`src/rtl/edge_det_pkg.sv`:
```
// Shared constants, types and helpers for the multi-channel edge detector.
package edge_det_pkg;

    localparam int MAX_SYNC_STAGES = 3;

    // Kind of enabled accept event a channel reports on the current edge.
    typedef enum logic [1:0] {
        EDGE_NONE,
        EDGE_RISE,
        EDGE_FALL
    } edge_kind_e;

    function automatic int cnt_width(input int stable);
        return $clog2(stable + 1);
    endfunction

endpackage

```
`src/rtl/multi_edge_detector_if.sv`:
```
// Channel inputs, enables, clear strobes and event outputs of the edge detector.
interface multi_edge_detector_if #(
    parameter int WIDTH = 8
);
    logic [WIDTH-1:0] din;
    logic [WIDTH-1:0] rise_en;
    logic [WIDTH-1:0] fall_en;
    logic [WIDTH-1:0] status_clr;
    logic [WIDTH-1:0] rise_pulse;
    logic [WIDTH-1:0] fall_pulse;
    logic [WIDTH-1:0] level;
    logic [WIDTH-1:0] status;
    logic             irq;

    modport master (
        output din, rise_en, fall_en, status_clr,
        input  rise_pulse, fall_pulse, level, status, irq
    );

    modport slave (
        input  din, rise_en, fall_en, status_clr,
        output rise_pulse, fall_pulse, level, status, irq
    );
endinterface

```
`src/rtl/edge_det_chan.sv`:
```
// One channel: optional synchroniser, stability filter and registered edge pulses.
module edge_det_chan
    import edge_det_pkg::*;
#(
    parameter int SYNC_STAGES   = 0,
    parameter int STABLE_CYCLES = 1
) (
    input  logic       clk,
    input  logic       resetn,
    input  logic       din,
    input  logic       rise_en,
    input  logic       fall_en,
    output logic       level,
    output logic       rise_pulse,
    output logic       fall_pulse,
    output edge_kind_e ev
);

    localparam int            CW       = cnt_width(STABLE_CYCLES);
    localparam logic [CW-1:0] CNT_LAST = CW'(STABLE_CYCLES - 1);

    logic          s;
    logic          level_reg;
    logic [CW-1:0] cnt_reg;
    logic          rise_pulse_reg;
    logic          fall_pulse_reg;
    logic          differ;
    logic          accept;

    generate
        if (SYNC_STAGES == 0) begin : g_no_sync
            assign s = din;
        end else begin : g_sync
            logic [SYNC_STAGES-1:0] sync_reg;
            always_ff @(posedge clk or negedge resetn) begin
                if (!resetn) begin
                    sync_reg <= '0;
                end else begin
                    sync_reg[0] <= din;
                    for (int k = 1; k < SYNC_STAGES; k++) begin
                        sync_reg[k] <= sync_reg[k-1];
                    end
                end
            end
            assign s = sync_reg[SYNC_STAGES-1];
        end
    endgenerate

    // A new level is accepted only after STABLE_CYCLES consecutive differing samples.
    assign differ = (s != level_reg);
    assign accept = differ && (cnt_reg == CNT_LAST);

    always_ff @(posedge clk or negedge resetn) begin
        if (!resetn) begin
            level_reg      <= 1'b0;
            cnt_reg        <= '0;
            rise_pulse_reg <= 1'b0;
            fall_pulse_reg <= 1'b0;
        end else begin
            if (!differ) begin
                cnt_reg <= '0;
            end else if (accept) begin
                level_reg <= s;
                cnt_reg   <= '0;
            end else begin
                cnt_reg <= cnt_reg + 1'b1;
            end
            rise_pulse_reg <= accept &&  s && rise_en;
            fall_pulse_reg <= accept && !s && fall_en;
        end
    end

    always_comb begin
        ev = EDGE_NONE;
        if (accept && s && rise_en) begin
            ev = EDGE_RISE;
        end else if (accept && !s && fall_en) begin
            ev = EDGE_FALL;
        end
    end

    assign level      = level_reg;
    assign rise_pulse = rise_pulse_reg;
    assign fall_pulse = fall_pulse_reg;

endmodule

```
`src/rtl/multi_edge_detector.sv`:
```
// WIDTH independent edge-detector channels with sticky W1C status and aggregated irq.
module multi_edge_detector
    import edge_det_pkg::*;
#(
    parameter int WIDTH         = 8,
    parameter int SYNC_STAGES   = 0,
    parameter int STABLE_CYCLES = 1
) (
    input  logic                  clk,
    input  logic                  resetn,
    multi_edge_detector_if.slave  bus
);

    generate
        if (WIDTH < 1) begin : g_bad_width
            $error("multi_edge_detector: WIDTH must be >= 1");
        end
        if (SYNC_STAGES < 0 || SYNC_STAGES > MAX_SYNC_STAGES) begin : g_bad_sync
            $error("multi_edge_detector: SYNC_STAGES must be 0..3");
        end
        if (STABLE_CYCLES < 1) begin : g_bad_stable
            $error("multi_edge_detector: STABLE_CYCLES must be >= 1");
        end
    endgenerate

    logic [WIDTH-1:0] level_vec;
    logic [WIDTH-1:0] rise_vec;
    logic [WIDTH-1:0] fall_vec;
    logic [WIDTH-1:0] status_reg;
    logic [WIDTH-1:0] status_next;
    edge_kind_e       ev_vec [WIDTH];

    generate
        for (genvar gi = 0; gi < WIDTH; gi++) begin : g_chan
            edge_det_chan #(
                .SYNC_STAGES   (SYNC_STAGES),
                .STABLE_CYCLES (STABLE_CYCLES)
            ) u_chan (
                .clk        (clk),
                .resetn     (resetn),
                .din        (bus.din[gi]),
                .rise_en    (bus.rise_en[gi]),
                .fall_en    (bus.fall_en[gi]),
                .level      (level_vec[gi]),
                .rise_pulse (rise_vec[gi]),
                .fall_pulse (fall_vec[gi]),
                .ev         (ev_vec[gi])
            );
        end
    endgenerate

    // A new event on the same edge as its clear keeps the flag set.
    always_comb begin
        status_next = status_reg & ~bus.status_clr;
        for (int k = 0; k < WIDTH; k++) begin
            if (ev_vec[k] != EDGE_NONE) begin
                status_next[k] = 1'b1;
            end
        end
    end

    always_ff @(posedge clk or negedge resetn) begin
        if (!resetn) begin
            status_reg <= '0;
        end else begin
            status_reg <= status_next;
        end
    end

    assign bus.level      = level_vec;
    assign bus.rise_pulse = rise_vec;
    assign bus.fall_pulse = fall_vec;
    assign bus.status     = status_reg;
    assign bus.irq        = |status_reg;

endmodule
```
`src/flat_wrapper.sv`:
```
// flat-port wrapper written by rule: the top's interface ports become plain ports
module multi_edge_detector_flat import edge_det_pkg::*;
#(
    parameter int WIDTH         = 8,
    parameter int SYNC_STAGES   = 0,
    parameter int STABLE_CYCLES = 1
)
  (clk, resetn, bus_din, bus_rise_en, bus_fall_en, bus_status_clr, bus_rise_pulse, bus_fall_pulse, bus_level, bus_status, bus_irq);
  multi_edge_detector_if #(.WIDTH(WIDTH)) bus_i ();
  input  logic clk;
  input  logic resetn;
  input wire logic [$bits(bus_i.din)-1:0] bus_din;
  input wire logic [$bits(bus_i.rise_en)-1:0] bus_rise_en;
  input wire logic [$bits(bus_i.fall_en)-1:0] bus_fall_en;
  input wire logic [$bits(bus_i.status_clr)-1:0] bus_status_clr;
  output wire logic [$bits(bus_i.rise_pulse)-1:0] bus_rise_pulse;
  output wire logic [$bits(bus_i.fall_pulse)-1:0] bus_fall_pulse;
  output wire logic [$bits(bus_i.level)-1:0] bus_level;
  output wire logic [$bits(bus_i.status)-1:0] bus_status;
  output wire logic [$bits(bus_i.irq)-1:0] bus_irq;
  assign bus_i.din = bus_din;
  assign bus_i.rise_en = bus_rise_en;
  assign bus_i.fall_en = bus_fall_en;
  assign bus_i.status_clr = bus_status_clr;
  assign bus_rise_pulse = bus_i.rise_pulse;
  assign bus_fall_pulse = bus_i.fall_pulse;
  assign bus_level = bus_i.level;
  assign bus_status = bus_i.status;
  assign bus_irq = bus_i.irq;
  multi_edge_detector #(.WIDTH(WIDTH), .SYNC_STAGES(SYNC_STAGES), .STABLE_CYCLES(STABLE_CYCLES)) u_core (.clk(clk), .resetn(resetn), .bus(bus_i));
endmodule
```
`config.mk`:
```
export PLATFORM = asap7
export DESIGN_NAME = multi_edge_detector_flat
export DESIGN_NICKNAME = d
export VERILOG_FILES = /design/src/rtl/edge_det_pkg.sv /design/src/rtl/multi_edge_detector_if.sv /design/src/rtl/edge_det_chan.sv /design/src/rtl/multi_edge_detector.sv /design/src/flat_wrapper.sv
export SDC_FILE = /design/constraint.sdc
export NUM_CORES = 1
export LEC_CHECK = 0
export ABC_CLOCK_PERIOD_IN_PS = 210
export CORE_MARGIN = 1
export CORE_UTILIZATION = 65
export CORNER = BC
export CTS_CLUSTER_DIAMETER = 40
export CTS_CLUSTER_SIZE = 25
export DETAILED_ROUTE_END_ITERATION = 8
export DONT_BUFFER_PORTS = 1
export PLACE_DENSITY = 0.84
export SLEW_MARGIN = 20
export SYNTH_ARGS = -nofsm -noshare
export SYNTH_HDL_FRONTEND = slang
export SYNTH_SLANG_ARGS = --single-unit
```
`constraint.sdc`:
```
# times in ps, capacitances in fF
create_clock -name clk -period 210 [get_ports clk]
set_clock_uncertainty 20 [all_clocks]
set_input_delay 21 -clock clk [delete_from_list [all_inputs] [get_ports clk]]
set_output_delay 21 -clock clk [all_outputs]
set_load 0.5 [all_outputs]
```
`asap7_excerpts/config.mk`:
```
# Some lines of asap7/config.mk
# A value set with ?= is a default, which the design's own settings replace.
export DONT_USE_CELLS          = *x1p*_ASAP7* *xp*_ASAP7*
export DONT_USE_CELLS          += SDF* ICG*
export IO_PLACER_H             ?= M4
export IO_PLACER_V             ?= M5
export PLACE_DENSITY ?= 0.60
export MIN_ROUTING_LAYER       ?= M2
export MIN_CLK_ROUTING_LAYER   ?= M4
export MAX_ROUTING_LAYER       ?= M7
```
`asap7_excerpts/tech.lef`:
```
# Some lines of asap7/lef/asap7_tech_1x_201209.lef
LAYER M2
  TYPE ROUTING ;
  DIRECTION HORIZONTAL ;
  WIDTH 0.018 ;
  PITCH 0.045 0.036 ;
END M2
LAYER M3
  TYPE ROUTING ;
  DIRECTION VERTICAL ;
  PITCH 0.036 ;
  WIDTH 0.018 ;
END M3
LAYER M4
  TYPE ROUTING ;
  DIRECTION HORIZONTAL ;
  PITCH 0.048 ;
  WIDTH 0.024 ;
END M4
LAYER M5
  TYPE ROUTING ;
  DIRECTION VERTICAL ;
  PITCH 0.048 ;
  WIDTH 0.024 ;
END M5
LAYER M6
  TYPE ROUTING ;
  DIRECTION HORIZONTAL ;
  PITCH 0.064 ;
  WIDTH 0.032 ;
END M6
LAYER M7
  TYPE ROUTING ;
  DIRECTION VERTICAL ;
  PITCH 0.064 ;
  WIDTH 0.032 ;
  TYPE ROUTING ;
  DIRECTION VERTICAL ;
END M7
# Some lines of asap7/lef/asap7sc7p5t_28_R_1x_220121a.lef
SITE asap7sc7p5t
  CLASS CORE ;
  SIZE 0.054 BY 0.270 ;
END asap7sc7p5t
```
`asap7_excerpts/setRC.tcl`:
```
# Some lines of asap7/setRC.tcl
# kohm/um and fF/um, for estimates until the routed wires are extracted.
set_layer_rc -layer M2 -resistance 4.62311E-02 -capacitance 1.84542E-01
set_layer_rc -layer M3 -resistance 3.63251E-02 -capacitance 1.53955E-01
set_layer_rc -layer M4 -resistance 2.03083E-02 -capacitance 1.89434E-01
set_layer_rc -layer M5 -resistance 1.93005E-02 -capacitance 1.71593E-01
set_layer_rc -layer M6 -resistance 1.18619E-02 -capacitance 1.76146E-01
set_layer_rc -layer M7 -resistance 1.25311E-02 -capacitance 1.47030E-01
set_wire_rc -signal -resistance 3.23151E-02 -capacitance 1.73323E-01
set_wire_rc -clock -resistance 5.13971E-02 -capacitance 1.44549E-01
```
`asap7_excerpts/cells.lib`:
```
/* An excerpt, not the whole library; the values are those that the flow read. It holds, for a
   selection of cell families, the type with the most instances after synthesis of run 1. It also
   covers part of the worst setup path after synthesis of run 1. Some of that path's arcs have their
   delay table, in full. All files have the units and conditions of the first. Other cells,
   attributes and tables are omitted. */
/* asap7/lib/NLDM/asap7sc7p5t_INVBUF_RVT_FF_nldm_220122.lib.gz */
library (asap7sc7p5t_INVBUF_RVT_FF_nldm_211120) {
  delay_model : table_lookup;
  capacitive_load_unit (1,ff);
  leakage_power_unit : "1pW";
  time_unit : "1ps";
  voltage_unit : "1V";
  nom_temperature : 0;
  nom_voltage : 0.77;
  operating_conditions (PVT_0P77V_0C) {
    process : 1;
    temperature : 0;
    voltage : 0.77;
  }
  lu_table_template (delay_template_7x7_x1) {
    variable_1 : input_net_transition;
    variable_2 : total_output_net_capacitance;
  }
  cell (BUFx2_ASAP7_75t_R) {
    area : 0.0729;
    leakage_power () {
      value : 86.9786;
    }
    pin (Y) {
      direction : output;
      function : "A";
      max_capacitance : 92.16;
    }
    pin (A) {
      direction : input;
      capacitance : 0.577042;
      rise_capacitance : 0.577042;
      fall_capacitance : 0.576706;
    }
  }
  cell (INVx1_ASAP7_75t_R) {
    area : 0.04374;
    leakage_power () {
      value : 32.6162;
    }
    pin (Y) {
      direction : output;
      function : "!A";
      max_capacitance : 46.08;
    }
    pin (A) {
      direction : input;
      capacitance : 0.683716;
      rise_capacitance : 0.683678;
      fall_capacitance : 0.683716;
    }
  }
  cell (INVx2_ASAP7_75t_R) {
    area : 0.05832;
    pin (Y) {
      direction : output;
      function : "!A";
      max_capacitance : 92.16;
      timing () {
        related_pin : "A";
        timing_sense : negative_unate;
        timing_type : combinational;
        cell_fall (delay_template_7x7_x1) {
          index_1 ("5, 10, 20, 40, 80, 160, 320");
          index_2 ("1.44, 2.88, 5.76, 11.52, 23.04, 46.08, 92.16");
          values ( \
            "4.47426, 6.20442, 9.5891, 16.3103, 29.6125, 56.3383, 109.688", \
            "5.5889, 7.70026, 11.1566, 17.8942, 31.1912, 57.9566, 111.218", \
            "7.02784, 9.84565, 14.151, 21.0103, 34.3626, 60.9401, 114.352", \
            "8.81972, 12.6278, 18.3764, 26.9845, 40.8532, 67.3162, 120.692", \
            "10.8972, 15.9492, 23.5895, 35.3561, 52.8341, 80.2448, 133.61", \
            "13.0908, 19.7824, 30.0078, 45.5245, 69.041, 104.484, 160.105", \
            "14.6247, 23.7224, 37.5652, 58.4144, 90.0868, 136.842, 207.862" \
          );
        }
      }
    }
    pin (A) {
      direction : input;
      capacitance : 1.32045;
      rise_capacitance : 1.31949;
      fall_capacitance : 1.32045;
    }
  }
}
/* asap7/lib/NLDM/asap7sc7p5t_SIMPLE_RVT_FF_nldm_211120.lib.gz */
library (asap7sc7p5t_SIMPLE_RVT_FF_nldm_250407) {
  lu_table_template (delay_template_7x7) {
    variable_1 : input_net_transition;
    variable_2 : total_output_net_capacitance;
  }
  cell (AND3x2_ASAP7_75t_R) {
    area : 0.10206;
    cell_leakage_power : 87.8077;
    leakage_power () {
      value : 87.8077;
    }
    pin (Y) {
      direction : output;
      function : "(A * B * C)";
      max_capacitance : 92.16;
    }
    pin (A) {
      direction : input;
      capacitance : 0.654126;
      rise_capacitance : 0.653265;
      fall_capacitance : 0.654126;
    }
    pin (B) {
      direction : input;
      capacitance : 0.612335;
      rise_capacitance : 0.612335;
      fall_capacitance : 0.60135;
    }
    pin (C) {
      direction : input;
      capacitance : 0.645518;
      rise_capacitance : 0.645518;
      fall_capacitance : 0.633676;
    }
  }
  cell (AND5x1_ASAP7_75t_R) {
    area : 0.11664;
    pin (Y) {
      direction : output;
      function : "(A * B * C * D * E)";
      max_capacitance : 368.64;
      timing () {
        related_pin : "E";
        timing_sense : positive_unate;
        timing_type : combinational;
        cell_rise (delay_template_7x7) {
          index_1 ("5, 10, 20, 40, 80, 160, 320");
          index_2 ("5.76, 11.52, 23.04, 46.08, 92.16, 184.32, 368.64");
          values ( \
            "43.2578, 59.1709, 89.6439, 150.047, 270.696, 511.982, 994.54", \
            "43.8972, 59.8088, 90.289, 150.695, 271.353, 512.637, 995.199", \
            "44.9093, 60.8201, 91.3055, 151.713, 272.375, 513.65, 996.222", \
            "46.409, 62.3741, 92.8587, 153.265, 273.958, 515.273, 997.767", \
            "48.3382, 64.4848, 95.0437, 155.468, 276.129, 517.412, 999.794", \
            "50.8556, 67.048, 97.7565, 158.387, 279.02, 520.261, 1002.79", \
            "53.7411, 70.4502, 101.435, 162.136, 283.054, 524.286, 1006.66" \
          );
        }
      }
    }
    pin (A) {
      direction : input;
      capacitance : 0.565781;
      rise_capacitance : 0.563914;
      fall_capacitance : 0.565781;
    }
    pin (B) {
      direction : input;
      capacitance : 0.521039;
      rise_capacitance : 0.521039;
      fall_capacitance : 0.510908;
    }
    pin (C) {
      direction : input;
      capacitance : 0.519626;
      rise_capacitance : 0.519626;
      fall_capacitance : 0.508592;
    }
    pin (D) {
      direction : input;
      capacitance : 0.519304;
      rise_capacitance : 0.519304;
      fall_capacitance : 0.507665;
    }
    pin (E) {
      direction : input;
      capacitance : 0.560405;
      rise_capacitance : 0.560405;
      fall_capacitance : 0.547897;
    }
  }
}
/* asap7/lib/NLDM/asap7sc7p5t_SEQ_RVT_FF_nldm_220123.lib */
library (asap7sc7p5t_SEQ_RVT_FF_nldm_220123) {
  lu_table_template (delay_template_7x7) {
    variable_1 : input_net_transition;
    variable_2 : total_output_net_capacitance;
  }
  cell (DFFASRHQNx1_ASAP7_75t_R) {
    area : 0.37908;
    leakage_power () {
      value : 190.671;
    }
    pin (QN) {
      direction : output;
      function : "IQN";
      max_capacitance : 46.08;
      timing () {
        related_pin : "CLK";
        timing_sense : non_unate;
        timing_type : rising_edge;
        cell_rise (delay_template_7x7) {
          index_1 ("5, 10, 20, 40, 80, 160, 320");
          index_2 ("0.72, 1.44, 2.88, 5.76, 11.52, 23.04, 46.08");
          values ( \
            "36.9439, 40.4758, 46.3054, 55.9834, 72.4464, 103.23, 163.707", \
            "38.459, 42.001, 47.8334, 57.5094, 74.0094, 104.727, 165.441", \
            "41.1668, 44.7092, 50.5411, 60.2201, 76.7139, 107.432, 168.159", \
            "45.1073, 48.6359, 54.4694, 64.1477, 80.6348, 111.372, 172.001", \
            "50.24, 53.786, 59.6159, 69.2883, 85.7843, 116.456, 177.253", \
            "56.9003, 60.432, 66.263, 75.9417, 92.3965, 123.158, 183.723", \
            "64.9872, 68.507, 74.3301, 83.9773, 100.474, 131.281, 191.669" \
          );
        }
      }
    }
    pin (CLK) {
      direction : input;
      capacitance : 0.503152;
      rise_capacitance : 0.503152;
      fall_capacitance : 0.502958;
    }
    pin (D) {
      direction : input;
      capacitance : 0.623429;
      rise_capacitance : 0.623429;
      fall_capacitance : 0.620511;
    }
    pin (RESETN) {
      direction : input;
      capacitance : 0.802909;
      rise_capacitance : 0.802909;
      fall_capacitance : 0.800303;
    }
    pin (SETN) {
      direction : input;
      capacitance : 1.16446;
      rise_capacitance : 1.16211;
      fall_capacitance : 1.16446;
    }
    ff (IQN,IQNN) {
      clear : "!SETN";
      clocked_on : "CLK";
      next_state : "!D";
      preset : "!RESETN";
    }
  }
}
```
Use of the excerpt's cells after synthesis of run 1.
Cells by type: DFFASRHQNx1 (number 32, area 12.131 um2); BUFx2 (number 32, area 2.333 um2); INVx1 (number 32, area 1.400 um2); INVx2 (number 9, area 0.525 um2); AND3x2 (number 8, area 0.816 um2); AND5x1 (number 1, area 0.117 um2); other types (5) (number 26, area 2.245 um2); all cells (number 140, area 19.566 um2).

Slew, load and delay along the worst setup path after synthesis of run 1. No wires, ideal clock.

Kind: flip-flop to output port. Clock arrival at the launching flip-flop: 0.0 ps.

Arcs: DFFASRHQNx1 (arc CLK->QN, edge in and out rise->rise, slew at the input 0.0 ps, fanout 3, load capacitance 2.40 fF, cell delay 42.8 ps, output arrival 42.8 ps); AND4x1 (arc B->Y, edge in and out rise->rise, slew at the input 24.4 ps, fanout 1, load capacitance 0.56 fF, cell delay 23.3 ps, output arrival 66.1 ps); AND5x1 (arc E->Y, edge in and out rise->rise, slew at the input 9.7 ps, fanout 1, load capacitance 1.32 fF, cell delay 31.6 ps, output arrival 97.7 ps); INVx2 (arc A->Y, edge in and out rise->fall, slew at the input 15.8 ps, fanout 1, load capacitance 0.50 fF, cell delay 4.8 ps, output arrival 102.5 ps).

Arrival: 102.5 ps. Data required time: 169.0 ps. Path slack: 66.5 ps.

==> results of run 1 <==
==> through the flow <==
stage	area (um2)	hold slack, ps	util [%]	std cells	setup WS (ps)
floorplan	20.9	-15.9	-	171	66.5
global placement	19.8	-15.3	67.1	179	62.9
detailed placement	19.8	-15.5	67.1	179	62.0
CTS	27.8	-14.2	94.4	287	19.8
==> timing repair <==
item / in CTS
endpoints found under the hold margin: 64
setup buffers: 0
hold buffers: 101
==> kinds of logic after synthesis <==
| logic type | Yosys count | synth area share (%) |
|---|---|---|
| simple gates | 34 | 16.0 |
| other cells | 1 | 0.224 |
| buf+inv | 73 | 21.8 |
| flops | 32 | 62.0 |
==> run metrics, run 1 <==
most frequent cells after synthesis=BUFx2, DFFASRHQNx1, INVx1; row count=20; Error=[ERROR DPL-0033] detailed placement checks failed during check placement.; H-tree depth=2; CTS resizes=0; DIE WIDTH=7.49 um; synthesized flop and latch total=32; asr flop ratio synth=100%; Top Ports=67; Placer Congestion=0.536; Starting Density=66.4%; Mapped Cells=140; maximum clock path buffer count=2; Yosys top cell area share=62.0%; failing step=global routing (5_1_grt); Port Buffers=0; Mapped Area=19.6 um2; outcome=stopped before the end; root buf cell=BUFx2; pin count of the biggest net entering global routing=33; synth top area cells=DFFASRHQNx1, BUFx2, INVx1; Die Span Y=7.49 um; Num CTS Buffers=5; Distinct cells, synth=11; Post-DP HPWL=252 um; predominant post-synthesis flop cell=DFFASRHQNx1; top cell type by total area after synthesis=DFFASRHQNx1; synthesized area per cell=0.140 um2; # clock sinks=32; Synth Warn #=1; register area share after synthesis=62.0%
==> run 2: changes to the inputs <==
--- a/config.mk
+++ b/config.mk
@@ -6,14 +6,12 @@
 export NUM_CORES = 1
 export LEC_CHECK = 0
 export ABC_CLOCK_PERIOD_IN_PS = 210
-export CORE_MARGIN = 1
-export CORE_UTILIZATION = 65
+export CORE_AREA = 1 1 9.1 9.3
 export CORNER = BC
-export CTS_CLUSTER_DIAMETER = 40
-export CTS_CLUSTER_SIZE = 25
 export DETAILED_ROUTE_END_ITERATION = 8
+export DIE_AREA = 0 0 10.1 10.3
 export DONT_BUFFER_PORTS = 1
-export PLACE_DENSITY = 0.84
+export PLACE_DENSITY_LB_ADDON = 0.15
 export SLEW_MARGIN = 20
 export SYNTH_ARGS = -nofsm -noshare
 export SYNTH_HDL_FRONTEND = slang
==> run 2 against run 1 <==
Compared with the run above: the flow now finishes without violations; synthesized cell count is the same; area after synthesis is the same.
==> run metrics, run 2 <==
Final min period=190 ps; gr ovfl total=0; root buf cell=BUFx2; area delta synth->final=52.4%; wire per inst=1.32 um; Critical-path top delay cell=DFFASRHQNx1; most frequent cells after synthesis=BUFx2, DFFASRHQNx1, INVx1; maximum clock path buffer count=2 (unchanged); worst hold path type=input pin to register; outcome=finished clean; first-pass GRT wire length=684 um; synth top area cells=DFFASRHQNx1, BUFx2, INVx1; slew margin rel.=67.3%; synthesized flop and latch total=32 (unchanged); CP peak stage delay=50 ps; Post-DP HPWL=285 um (+13%); largest family of logic cells by synthesized area=buffers and inverters; PD cells=12700 nW/um2; crit path cell chain=AND4x1 -> AND5x1 -> INVx2; register area share after synthesis=62.0% (unchanged); setup tns final=0 ps; n_diodes=0; Via Count=1541; crit end category=output port; asr flop ratio synth=100% (unchanged); Core ar.=65.2 um2; TritonCTS clock tree=built; Startpoint Class=register; worst skew pair latency=36 ps; xor-xnor portion of the synthesized cell area=0% (unchanged); DIE WIDTH=10.1 um (+35%); Yosys top cell area share=62.0% (unchanged); Comb power frac=24.0%; Synth Warn #=1 (unchanged); fraction of layout cells with a size suffix above 1=54.6%; f_max=5270 MHz; Placer Congestion=0.540 (+0.78%); number of global-route vias before repair=1564; Starting Density=30.0% (-36 points); Top Ports=67 (unchanged); design internal power=0.263 mW; Distinct cells, synth=11 (unchanged); Iter 0 DRT Violations=16; Clk pwr share=26.4%; Final ANT Viol Nets=0; Die Span Y=10.3 um (+38%); P_leak=13.0 nW; most frequent cells in the layout=BUFx2, INVx1, DFFASRHQNx1, TIEHIx1, INVx2; Num CTS Buffers=5 (unchanged); Flop pwr share=49.7%; final non-filler cell area=29.8 um2; area share of fa/ha/maj cells after synthesis=0% (unchanged); GRT Total Usage=5.29%; Arr. time, crit path=149 ps; # clock sinks=32 (unchanged); MaxCap Viol Count=0; pin count of the biggest net entering global routing=33; worst slew pin tran=105 ps; drt first pass iters=3; Mapped Cells=140 (unchanged); WP data required=169 ps; Sw Pwr=0.116 mW; H-tree depth=2 (unchanged); crit-path max FO=3; die area=104 um2; fin nets=305; Non-Filler Instances=329; Mapped Area=19.6 um2 (unchanged); Port Buffers=0 (unchanged); synthesized area per cell=0.140 um2 (unchanged); row count=30 (+50%); placed inst area=20.3 um2 (+3.0%); DRC=0; critical path type=register to output port; Pins Over Slew Limit=0; predominant post-synthesis flop cell=DFFASRHQNx1; Simple-Gate Fraction of Synth Area=16.0% (unchanged); Placed Cells incl. Taps=199 (+11%); worst vdd rail ir drop=3.03 mV; Sw Share=30.5%; part of the cycle the worst path needs=90.4%; Setup violations, final=0; Compound-Gate Fraction of Synth Area=0% (unchanged); top cell type by total area after synthesis=DFFASRHQNx1; unrepaired setup endpoints after global routing=false; via density per instance=4.68; commonest non-fill, non-tap cell in the layout=BUFx2; final WL=435 um; Hold Fails Final Rpt=0; Worst-path clk slew=20 ps
run 2: cell counts after synthesis:
No cell type changed its count.
run 2: worst paths after layout:
check	end	from	slack (ps)	depth (start not counted)
worst max-delay path	bus_irq	u_core.bus.status[0]$_DFF_PN0_	20	3
worst min-delay path	u_core.g_chan[6].u_chan.level$_DFFE_PN0P_	bus_din[6]	1	4
worst max register to register	u_core.bus.status[1]$_DFF_PN0_	u_core.g_chan[1].u_chan.level$_DFFE_PN0P_	63	5
worst min register to register	u_core.g_chan[3].u_chan.rise_pulse$_DFF_PN0_	u_core.g_chan[3].u_chan.level$_DFFE_PN0P_	37	2
max in group asynchronous	u_core.g_chan[0].u_chan.level$_DFFE_PN0P_	resetn	144	3
min in group asynchronous	u_core.g_chan[1].u_chan.fall_pulse$_DFF_PN0_	resetn	2	3
run 2: cell families (layout without fill, tap and decap cells):
| logic type | after synthesis | count (layout) |
|---|---|---|
| other | 1 | 32 |
| buffers and inverters | 73 | 171 |
| and+or+nand+nor | 34 | 34 |
| DFF | 32 | 32 |
run 2: area by class of cell:
type	count	area [um2]
tap	60	1.75
fill	349	35.4
inverter	41	1.92
multi-input combinational	34	3.13
tie	32	1.40
clock buffer	5	0.365
timing repair buffer	125	9.11
sequential	32	12.1
run 2: what timing repair did:
item / CTS / global route
endpoints found under the hold margin: 64 / 13
setup endpoints to repair: 0 / 0
setup buffers: 0 / 0
hold buffers: 102 / 23
resized for setup: 0 / 0
run 2: per-stage QoR:
stage,util (%),setup slack (ps),total power [mW],hold WS (ps)
6_report,45.7,20.2,0.379,1.09
5_1_grt,45.7,13.3,0.393,0.237
4_1_cts,43.2,17.9,0.371,-14.3
3_5_place_dp,31.2,59.4,0.224,-15.3
3_3_place_gp,31.2,60.5,0.224,-15.2
2_1_floorplan,-,66.5,0.230,-15.9
run 2: per-layer routing:
metal | global-route usage [%] | routed length, um | up-vias
M2 | 8.23 | 120 | 791
M7 | 0 | 0 | -
M1 | - | - | 601
M6 | 0 | 0 | 0
M5 | 4.13 | 53 | 0
M3 | 11.0 | 225 | 95
M4 | 2.67 | 36 | 54
run 2: critical path, delay by kind of cell (launching register included):
family / cells / cell delay [ps]
buffers and inverters: 1 / 5
AND/OR/NAND/NOR: 2 / 58
flip-flops: 1 / 50
run 2: power groups by stage:
| stage | logic (mW) | registers [mW] | clock network, mW |
|---|---|---|---|
| final | 0.0907 | 0.188 | 0.0999 |
| after floorplan | 0.0388 | 0.191 | 0 |
| after global placement | 0.0317 | 0.192 | 0 |
| after detailed placement | 0.0315 | 0.193 | 0 |
| after CTS | 0.0809 | 0.188 | 0.102 |
| after global routing | 0.0960 | 0.189 | 0.108 |
No activity file was read; power rests on OpenSTA's default activity.
